<file path="config.mk">
export PLATFORM = asap7
export DESIGN_NAME = pipe_mdu_ctrl
export DESIGN_NICKNAME = d
export VERILOG_FILES = /design/src/rtl/pipe_mdu_ctrl.sv
export SDC_FILE = /design/constraint.sdc
export NUM_CORES = 1
export LEC_CHECK = 0
export CORE_UTILIZATION = 55
export CORNER = TC
export CTS_CLUSTER_DIAMETER = 8
export DETAILED_ROUTE_END_ITERATION = 10
export DONT_BUFFER_PORTS = 1
export PLACE_DENSITY = 0.73
export SLEW_MARGIN = 40
export SYNTH_ARGS = -nofsm -noshare
export SYNTH_HDL_FRONTEND = slang
export SYNTH_SLANG_ARGS = --single-unit
</file>
<file path="constraint.sdc">
# times in ps, capacitances in fF
create_clock -name clock -period 890 [get_ports clock]
set_clock_uncertainty 10 [all_clocks]
set_input_delay 89 -clock clock [delete_from_list [all_inputs] [get_ports clock]]
set_output_delay 89 -clock clock [all_outputs]
set_load 0.5 [all_outputs]
</file>
<file path="src/rtl/pipe_mdu_ctrl.sv">
// Iterative multiply/divide sequencer next to the EXE-stage ALU.
// It owns HI/LO, serves MFHI/MFLO/MTHI/MTLO and stalls the pipeline while busy.
module pipe_mdu_ctrl #(
    parameter int WIDTH = 32,
    parameter int CNT_W = 6
) (
    input  logic             clock,
    input  logic             reset,
    input  logic             evalid,
    input  logic [3:0]       emdop,
    input  logic [WIDTH-1:0] ea,
    input  logic [WIDTH-1:0] eb,
    output logic             mdu_stall,
    output logic             mdu_busy,
    output logic [WIDTH-1:0] mdu_out,
    output logic [WIDTH-1:0] hi,
    output logic [WIDTH-1:0] lo,
    output logic             div_zero
);

    typedef enum logic [1:0] {IDLE, CALC, SIGNFIX} state_t;

    localparam logic [3:0] OP_MULT  = 4'd1;
    localparam logic [3:0] OP_MULTU = 4'd2;
    localparam logic [3:0] OP_DIV   = 4'd3;
    localparam logic [3:0] OP_DIVU  = 4'd4;
    localparam logic [3:0] OP_MFHI  = 4'd5;
    localparam logic [3:0] OP_MFLO  = 4'd6;
    localparam logic [3:0] OP_MTHI  = 4'd7;
    localparam logic [3:0] OP_MTLO  = 4'd8;

    state_t                 state_reg, state_next;
    logic [CNT_W-1:0]       cnt_reg, cnt_next;
    logic [2*WIDTH-1:0]     p_reg, p_next;
    logic [WIDTH-1:0]       b_reg, b_next;
    logic [WIDTH-1:0]       ea_reg, ea_next;
    logic                   is_div_reg, is_div_next;
    logic                   neg_q_reg, neg_q_next;
    logic                   neg_r_reg, neg_r_next;
    logic [WIDTH-1:0]       hi_reg, hi_next;
    logic [WIDTH-1:0]       lo_reg, lo_next;

    logic                   op_signed;
    logic [WIDTH-1:0]       ea_abs, eb_abs;
    logic [WIDTH:0]         mul_sum;
    logic [WIDTH:0]         div_shift;
    logic                   div_ge;
    logic [WIDTH-1:0]       div_diff;
    logic [2*WIDTH-1:0]     prod_fix;
    logic [WIDTH-1:0]       q_fix, r_fix;

    assign op_signed = (emdop == OP_MULT) || (emdop == OP_DIV);
    assign ea_abs    = (op_signed && ea[WIDTH-1]) ? -ea : ea;
    assign eb_abs    = (op_signed && eb[WIDTH-1]) ? -eb : eb;

    // Multiply: p = {partial, multiplier}; add b into the top half when the
    // multiplier LSB is set, then shift the whole thing right by one.
    assign mul_sum   = {1'b0, p_reg[2*WIDTH-1:WIDTH]} + (p_reg[0] ? {1'b0, b_reg} : '0);

    // Restoring divide: p = {remainder, dividend/quotient}.
    assign div_shift = {p_reg[2*WIDTH-1:WIDTH], p_reg[WIDTH-1]};
    assign div_ge    = div_shift >= {1'b0, b_reg};
    assign div_diff  = div_shift[WIDTH-1:0] - b_reg;

    assign prod_fix  = neg_q_reg ? -p_reg : p_reg;
    assign q_fix     = neg_q_reg ? -p_reg[WIDTH-1:0] : p_reg[WIDTH-1:0];
    assign r_fix     = neg_r_reg ? -p_reg[2*WIDTH-1:WIDTH] : p_reg[2*WIDTH-1:WIDTH];

    always_comb begin
        state_next  = state_reg;
        cnt_next    = cnt_reg;
        p_next      = p_reg;
        b_next      = b_reg;
        ea_next     = ea_reg;
        is_div_next = is_div_reg;
        neg_q_next  = neg_q_reg;
        neg_r_next  = neg_r_reg;
        hi_next     = hi_reg;
        lo_next     = lo_reg;
        case (state_reg)
            IDLE: begin
                if (evalid && (emdop == OP_MULT || emdop == OP_MULTU)) begin
                    state_next  = CALC;
                    cnt_next    = '0;
                    p_next      = {{WIDTH{1'b0}}, eb_abs};
                    b_next      = ea_abs;
                    ea_next     = ea;
                    is_div_next = 1'b0;
                    neg_q_next  = op_signed && (ea[WIDTH-1] ^ eb[WIDTH-1]);
                    neg_r_next  = 1'b0;
                end else if (evalid && (emdop == OP_DIV || emdop == OP_DIVU)) begin
                    state_next  = CALC;
                    cnt_next    = '0;
                    p_next      = {{WIDTH{1'b0}}, ea_abs};
                    b_next      = eb_abs;
                    ea_next     = ea;
                    is_div_next = 1'b1;
                    neg_q_next  = op_signed && (ea[WIDTH-1] ^ eb[WIDTH-1]);
                    neg_r_next  = op_signed && ea[WIDTH-1];
                end else if (evalid && emdop == OP_MTHI) begin
                    hi_next = ea;
                end else if (evalid && emdop == OP_MTLO) begin
                    lo_next = ea;
                end
            end
            CALC: begin
                if (is_div_reg)
                    p_next = div_ge ? {div_diff, p_reg[WIDTH-2:0], 1'b1}
                                    : {div_shift[WIDTH-1:0], p_reg[WIDTH-2:0], 1'b0};
                else
                    p_next = {mul_sum, p_reg[WIDTH-1:1]};
                cnt_next = cnt_reg + 1'b1;
                if (cnt_reg == CNT_W'(WIDTH-1))
                    state_next = SIGNFIX;
            end
            SIGNFIX: begin
                state_next = IDLE;
                if (is_div_reg && b_reg == '0) begin
                    lo_next = '1;
                    hi_next = ea_reg;
                end else if (is_div_reg) begin
                    lo_next = q_fix;
                    hi_next = r_fix;
                end else begin
                    {hi_next, lo_next} = prod_fix;
                end
            end
            default: state_next = IDLE;
        endcase
    end

    always_ff @(posedge clock) begin
        if (reset) begin
            state_reg  <= IDLE;
            cnt_reg    <= '0;
            p_reg      <= '0;
            b_reg      <= '0;
            ea_reg     <= '0;
            is_div_reg <= 1'b0;
            neg_q_reg  <= 1'b0;
            neg_r_reg  <= 1'b0;
            hi_reg     <= '0;
            lo_reg     <= '0;
        end else begin
            state_reg  <= state_next;
            cnt_reg    <= cnt_next;
            p_reg      <= p_next;
            b_reg      <= b_next;
            ea_reg     <= ea_next;
            is_div_reg <= is_div_next;
            neg_q_reg  <= neg_q_next;
            neg_r_reg  <= neg_r_next;
            hi_reg     <= hi_next;
            lo_reg     <= lo_next;
        end
    end

    assign mdu_busy  = (state_reg != IDLE);
    assign mdu_stall = evalid && (emdop >= OP_MULT) && (emdop <= OP_MTLO) && mdu_busy;
    assign div_zero  = (state_reg == SIGNFIX) && is_div_reg && (b_reg == '0);
    assign hi        = hi_reg;
    assign lo        = lo_reg;

    always_comb begin
        mdu_out = '0;
        if (emdop == OP_MFHI)
            mdu_out = hi_reg;
        else if (emdop == OP_MFLO)
            mdu_out = lo_reg;
    end

endmodule

</file>
* Word-level counts from Yosys, hierarchy flattened
Cells that the tools add are included.
** Operators by class
- Bitwise operators :: 1
- Multiply operators :: 0
- Equal/unequal tests :: 18
- Divide/modulo/power cells :: 0
- Shift-type cells :: 0
- Add/subtract/negate cells :: 8
- Order comparisons :: 3
- Reduce and logical (&&, ||, !) cells :: 27
- Mux-type cells :: 43
** Operator list (number)
- $mux W32 :: 22
- $mux W64 :: 5
- $neg A32 Y32 :: 4
- $pmux W32 S2 :: 2
- $pmux W64 S2 :: 1
- $neg A64 Y64 :: 1
- $add A32 B32 Y33 :: 1
- $ge A33 B32 Y1 :: 1
- $logic_not A32 Y1 :: 1
- $sub A32 B32 Y32 :: 1
- $eq A4 B3 Y1 const B :: 4
- $logic_and A1 B1 Y1 :: 13
- $mux W6 :: 2
- $ne A2 B2 Y1 const B :: 6
- $pmux W6 S2 :: 1
- $eq A4 B2 Y1 const B :: 2
- $reduce_bool A2 Y1 :: 4
- $add A6 B1 Y6 const B :: 1
- $eq A6 B5 Y1 const B :: 1
- $mux W1 :: 6
- $mux W2 :: 3
- $reduce_and A2 Y1 :: 3
- $reduce_and A5 Y1 :: 1
- $eq A4 B1 Y1 const B :: 1
- other kinds (11) :: 13
** Storage, ports and cells
- Register bits after elaboration :: 203
- Memories :: 0
- Memory bits (writable) :: 0
- Input port bits :: 71
- Latch bits :: 0
- Word-level logic and storage cells :: 110
- ROM bits :: 0

* Longest topological paths before layout
Gate-level depths: netlist of the first run.
- Word-level depth :: 7
- Gate-level depth with buffers :: 16
- Depth with buffers taken out :: 12

* Least setup slack after synthesis of the first run
No wires, ideal clock.
- Kind :: reg2reg
- Start :: register p_reg[0]
- End :: register p_reg[57]
- Period minus slack after synthesis :: 623.7 ps
- Data arrival time :: 593.3 ps
- Cell stages (with the launch flop) :: 17
- Slack :: 266.3 ps
- Cells stage by stage :: DFFHQNx1 > BUFx2 > BUFx2 > BUFx2 > BUFx2 > BUFx2 > OR2x2 > FAx1 > OA21x2 > AO221x1 > AO32x1 > AO211x2 > AND2x2 > AOI21x1 > OA222x2 > XNOR2x2 > AO221x1
** Between the ends
- Longest elaborated chain between the ends :: 4
** RTL lines
- start, declared :: line 34 : logic [2*WIDTH-1:0] p_reg, p_next;
- start signal, assigned :: line 147 : p_reg <= p_next;
- $mux W32 :: line 58 : assign mul_sum = {1'b0, p_reg[2*WIDTH-1:WIDTH]} + (p_reg[0] ? {1'b0, b_reg} : '0);
- $add A32 B32 Y33 :: line 58
- $mux W64 :: line 107 : if (is_div_reg)
- $pmux W64 S2 :: line 80 : case (state_reg)
No other way between the ends.
A chain may end at the register's enable or synchronous reset.

* Worst setup path after layout of the first run
Ends and elaborated chain as after synthesis.

==> flow_summary_export.csv, run 1 <==
group,metric,value,unit
run_status,status,"complete, no violations",
final_layout,seq_area,59.2,um^2
timing,worstMarginPinSlew,194,ps
floorplanning,die_h,25.4,um
floorplanning,die_x,25.4,um
timing,finalHoldViolCount,0,
yosys,ys_async_sr_fraction,0,%
pwr,p_leak,311,nW
cts,clk_latency,96,ps
final_layout,final_cells,2608,
cts,cts_hold_buf,27,
floorplanning,initial_core_util,55.6,%
yosys,ys_seq_area_share,19.7,%
yosys,syn_area,301,um^2
final_layout,fin_nets,2492,
global_route,grt_pass1_vias,21066,
cts,cts_inserted_buffers,23,
timing,slew_violations,0,
timing,slew_headroom,39.5,%
route,drtPass1Iterations,5,
global_route,grt_use_total,16.3,%
cts,cts_sinks,203,
worst_setup_path,endpoint_kind,"register",
place,dp_hpwl,6770,um
cts,clk_pin_slew,18,ps
route,drtAntennaViolNets,0,
timing,rsz0062_at_grt,"false",
final_layout,largest_reg_flops,64,
worst_setup_path,path_class,"reg -> reg",
cts,postCtsSetupBuffers,0,
job,cap_viol_max_count,0,
worst_setup_path,crit_chain,"BUFx3 > NOR2x1 > XNOR2x2 > AO32x1 > AO22x1 > AO21x1 > AND2x2 > AOI21x1 > OA222x2 > XNOR2x2 > AO221x1",
global_route,grt_pass1_wl,13000,um
worst_setup_path,cp_max_fo,48,
final_layout,multi_input_area,217,um^2
worst_setup_path,crit_top_cell,"XNOR2x2",
timing,finalSetupViolations,0,
floorplanning,coreArea,542,um^2
final_layout,drive_gt1_share,38.8,%
floorplanning,pin_count,170,
yosys,avgSynthCellArea,0.118,um^2
global_route,grt_max_degree,67,
cts,root_buffer,"BUFx8",
cts,cts_max_level,1,
worst_setup_path,critical_path_arrival,669,ps
timing,fin_crit_sh,66.8,%
yosys,syn-num-nets,2623,
final_layout,area_growth,2.91,%
route,drt_iter0_markers,698,
place,dp.cells,2529,
route,wl_per_cell,3.52,um
yosys,synthDistinctLibCells,38,
worst_setup_path,worstPathRequired,965,ps
timing,tns,0,ps
yosys,ys.flop_type,"DFFHQNx1",
yosys,yosysTopAreaCellShare,19.7,%
pwr,powerDensity,3140,nW/um^2
pwr,p_total,973,uW
route,routed-via-count,25440,
yosys,synth_cells,2550,
worst_setup_path,slowest_delay,122,ps
final_layout,diodes,0,
worst_setup_path,crit_path_top_delay_cell,"DFFHQNx3",
route,via_per_inst,9.75,
floorplanning,rows,86,
floorplanning,fp.dieArea,645,um^2
worst_setup_path,startpoint_type,"register",
route,route.detailed.drc,0,
yosys,yosysWarnings,1,
hold_path,hp-class,"in -> reg",
final_layout,fillCellCount,2767,
global_route,grt-ovfl-total,0,
cts,cts_tree,"done",
yosys,ys_ff_latch,203,
route,routed_wl,9190,um
place,place_congestion,0.651,
place,portBuffers,0,
yosys,synthTopCellsByArea,"DFFHQNx1 20%, XNOR2x2 12%, AO21x1 7.1%",
timing,timing.fmax,1680,MHz
timing,period_minus_slack,594,ps
cts,clock_path_buffers,3,
pwr,ir_drop,2140,uV
yosys,yosys.area.top_type,"DFFHQNx1",
[critical path: cells and delay by family, from the launching register on]
| family | cells | cell delay (ps) |
|---|---|---|
| AOI/OAI and AO/OA | 6 | 189 |
| xor gates and xnor gates | 2 | 80 |
| buffers and inverters | 1 | 92 |
| DFF | 1 | 122 |
| and+or+nand+nor | 2 | 73 |
[Yosys cell counts (7+ instances only)]
cell type and instances:
AO21x1 245, XNOR2x2 225, BUFx2 221, DFFHQNx1 203, AND2x2 199, INVx1 198, NOR2x1 147, NAND2x1 120
OA211x2 104, OA21x2 104, AND3x1 85, OR3x1 85, OR2x2 73, AO221x1 66, AOI21x1 56, OAI22x1 47
AND4x1 44, AO32x1 44, OAI21x1 32, XOR2x2 32, MAJx2 30, AND5x1 27, OR4x1 27, OA222x2 26
AOI211x1 22, AO22x1 19, AO31x2 13, AO222x2 10, NAND3x1 10, OA31x2 7, OR5x1 7
[per-stage QoR]
stage	hold WS, ps	setup WS [ps]	utilization [%]	cell area, um^2
2_1_floorplan	51.8	266	-	301
3_3_place_gp	52.7	296	53.8	291
5_1_grt	0.0734	281	57.2	310
4_1_cts	0.284	290	57.0	309
6_report	3.49	296	57.2	310
3_5_place_dp	55.5	290	54.2	294
[placed cells by master (no fill, tap or decap), types with 9 or more instances in the layout]
master and n:
AO21x1 245, XNOR2x2 225, DFFHQNx1 201, AND2x2 199
INVx1 196, NOR2x1 147, NAND2x1 120, OA211x2 104
OA21x2 104, AND3x1 85, OR3x1 85, OR2x2 73
AO221x1 66, AOI21x1 56, OAI22x1 47, AND4x1 44
AO32x1 44, BUFx2 33, OAI21x1 32, XOR2x2 32
MAJx2 30, AND5x1 27, OR4x1 27, OA222x2 26
AOI211x1 22, BUFx16f 22, AO22x1 19, BUFx3 15
AO31x2 13, AO222x2 10, NAND3x1 10, BUFx6f 9
[per-layer routing]
layer  routed length, um  GRT usage, %
M7                     0             0
M6                     8             0
M5                   290          2.91
M4                  1730          7.03
M3                  4200          31.5
M2                  2970          38.1
[path summary, 6_finish.rpt]
path / startpoint / end / slack [ps] / cells after the start
setup / recovery: p_reg[0] / p_reg[57] / 296 / 11
hold / removal: ea[31] / ea_reg[31] / 3 / 1
setup reg to reg: p_reg[0] / p_reg[57] / 296 / 11
hold reg to reg: cnt_reg[5] / state_reg[1] / 56 / 1
[where the power goes]
group          switching [mW]  leakage [nW]  internal, mW
Clock                   0.174          16.0         0.196
Sequential             0.0276          45.0         0.289
Combinational           0.139           250         0.147
[cells by family (layout without fill, tap and decap cells)]
kind of cell,after synthesis,after routing,synth area share [%]
compound gates,809,809,31.8
xor+xnor,257,257,13.7
fa+ha+maj,32,32,1.44
buf+inv,419,305,8.23
flops,203,203,19.7
simple gates,830,830,25.2
[layout make-up]
type / instances / share of cell area (%)
clock buffers: 24 / 2.31
inverters: 198 / 2.80
well taps: 172 / 1.62
repair buffers: 65 / 2.21
clock inverters: 18 / 1.87
flip-flops and latches: 203 / 19.1
multi-input cells: 1928 / 70.1
No activity file was read; power rests on OpenSTA's default activity.
==> inputs of run 2 (changes only) <==
- ABC_AREA: unset -> 1
- PLACE_DENSITY: 0.73 -> 0.76
- clock period: 890 -> 530 ps (I/O delays scaled with it)
==> flow_summary_export.csv, run 2 <==
group,metric,value,unit
yosys,ys_async_sr_fraction,0,%
timing,tns,0,ps
global_route,m4_usage,7.57,%
global_route,grt_util_m3,34.0,%
floorplanning,rows,91,
job,cap_viol_max_count,0,
yosys,synthDistinctLibCells,45,
yosys,ys_ff_latch,203,
timing,worstMarginPinSlew,194,ps
timing,period_minus_slack,491,ps
cts,cts_max_level,1,
global_route,grt_pass1_vias,25776,
route,drtAntennaViolNets,0,
place,portBuffers,0,
global_route,m2_usage,37.1,%
cts,cts_inserted_buffers,22,
floorplanning,fp.dieArea,719,um^2
final_layout,final_area,358,um^2
global_route,grt_pass1_wl,15500,um
yosys,avgSynthCellArea,0.107,um^2
route,route.detailed.drc,0,
timing,slew_headroom,39.4,%
route,routed_wl,10800,um
timing,rsz0062_at_grt,"false",
yosys,yosys.area.top_type,"DFFHQNx1",
cts,clk_pin_slew,18,ps
floorplanning,die_h,26.8,um
final_layout,final_cell_mix,"447 x INVx1, 307 x AOI21x1, 301 x AO21x1",
route,drt_iter0_markers,733,
final_layout,layout_commonest_cell,"INVx1",
global_route,busiest_layer,"M2",
final_layout,fin_nets,3272,
route,wl_per_cell,3.19,um
cts,cts_tree,"done",
yosys,ys_seq_area_share,17.5,%
yosys,synth_cells,3175,
route,routed-via-count,29849,
yosys,synthTopCellsByArea,"DFFHQNx1 17%, AOI21x1 11%, OAI21x1 8.5%",
worst_setup_path,path_class,"reg -> out",
worst_setup_path,critical_path_arrival,428,ps
pwr,p_leak,353,nW
timing,finalSetupViolations,0,
cts,root_buffer,"BUFx8",
yosys,synth.most_common_cell,"INVx1",
timing,timing.fmax,2040,MHz
timing,finalHoldViolCount,0,
global_route,grt_max_degree,149,
place,dp_hpwl,8360,um
place,postPlaceCellArea,335,um^2
run_status,status,"complete, no violations",
final_layout,area_growth,5.80,%
yosys,yosysWarnings,1,
worst_setup_path,worstRegToRegCells,13,
final_layout,diodes,0,
yosys,syn-num-nets,3248,
worst_setup_path,startpoint_type,"register",
cts,clk_latency,95,ps
hold_path,min_path_cells,4,
hold_path,hp-class,"in -> reg",
worst_setup_path,cp_max_fo,28,
global_route,grt_use_total,17.3,%
floorplanning,initial_core_util,55.7,%
final_layout,largest_reg_flops,64,
yosys,syn_area,338,um^2
place,place_congestion,0.677,
floorplanning,die_x,26.8,um
floorplanning,coreArea,608,um^2
timing,slew_violations,0,
floorplanning,pin_count,170,
yosys,yosysTopAreaCellShare,17.5,%
worst_setup_path,endpoint_kind,"primary output",
pwr,powerDensity,4840,nW/um^2
route,drtPass1Iterations,5,
yosys,ys_top_cells_by_count,"452 x INVx1, 307 x AOI21x1, 301 x AO21x1",
cts,clock_path_buffers,3,
timing,fin_crit_sh,92.6,%
yosys,ys.flop_type,"DFFHQNx1",
final_layout,drive_gt1_share,23.7,%
pwr,ir_drop,2750,uV
worst_setup_path,worstPathRequired,467,ps
route,via_per_inst,8.79,
global_route,grt-ovfl-total,0,
cts,cts_sinks,203,
-- run 2: changes by cell type in the layout (fill, tap and decap cells not counted), moves of 64 or more --
cell and change:
AO221x1 -64, OA21x2 +83, OR2x2 -68, OA211x2 -74, BUFx2 +87, NAND2x1 +170
AOI21x1 +251, INVx1 +251, NOR2x1 +126, XNOR2x2 -194, XOR2x2 +64, OAI21x1 +215
-- run 2: final timing paths --
| path | start | end | slack [ps] |
|---|---|---|---|
| setup reg to reg | p_reg[0] | p_reg[57] | 48 |
| hold reg to reg | ea_reg[6] | ea_reg[6] | 43 |
| setup / recovery | b_reg[24] | div_zero | 39 |
| hold / removal | ea[8] | hi[8] | 2 |
-- run 2: repair_timing --
item	4_1_cts	5_1_grt
hold buffers	119	1
hold endpoints to repair	185	9
setup buffers	0	0
-- run 2: worst max-delay path: stages (launching register included) --
cell and delay, ps:
DFFHQNx1 86, AND4x1 47, AND5x1 40, AND3x1 54, NAND2x1 16, BUFx3 38, INVx1 49
-- run 2: kinds of logic (layout without fill, tap and decap cells) --
group / after synthesis / in the layout / synth area share [%]
AOI/OAI and AO/OA: 1154 / 1154 / 37.0
xor gates and xnor gates: 133 / 133 / 6.33
adders and majority gates: 4 / 4 / 0.198
buffers and inverters: 638 / 678 / 10.2
DFF: 203 / 203 / 17.5
and+or+nand+nor: 1043 / 1043 / 28.8
-- run 2: area by class of cell --
type | count | area (um^2)
fill | 3066 | 250
multi-input combinational | 2334 | 245
sequential | 203 | 59.2
inverter | 459 | 20.4
timing repair buffer | 179 | 16.8
clock buffer | 26 | 7.25
tap | 182 | 5.31
clock inverter | 14 | 4.32
-- run 2: metal layers --
metal	part of all wire [%]	routed length, um
M4	18	1900
M5	5.3	574
M2	30	3280
M7	0	0
M6	0.27	29
M3	47	5060
-- run 2: power by group --
part / total (mW) / internal [mW] / switching, mW
logic: 0.615 / 0.246 / 0.369
clock network: 0.598 / 0.321 / 0.277
registers: 0.521 / 0.486 / 0.0349
-- run 2: metrics by stage --
| step | std cells | hold WS [ps] | utilization [%] | total power, mW | setup slack [ps] |
|---|---|---|---|---|---|
| after floorplan | 3175 | 40.4 | - | 1.05 | 107 |
| after global placement | 3219 | 41.7 | 54.9 | 1.10 | 77.8 |
| after detailed placement | 3227 | 42.2 | 55.2 | 1.10 | 72.5 |
| after CTS | 3386 | 0.167 | 58.5 | 1.71 | 44.2 |
| after global routing | 3397 | 0.381 | 58.9 | 1.76 | 34.2 |
| final | 3397 | 2.30 | 58.9 | 1.73 | 39.3 |
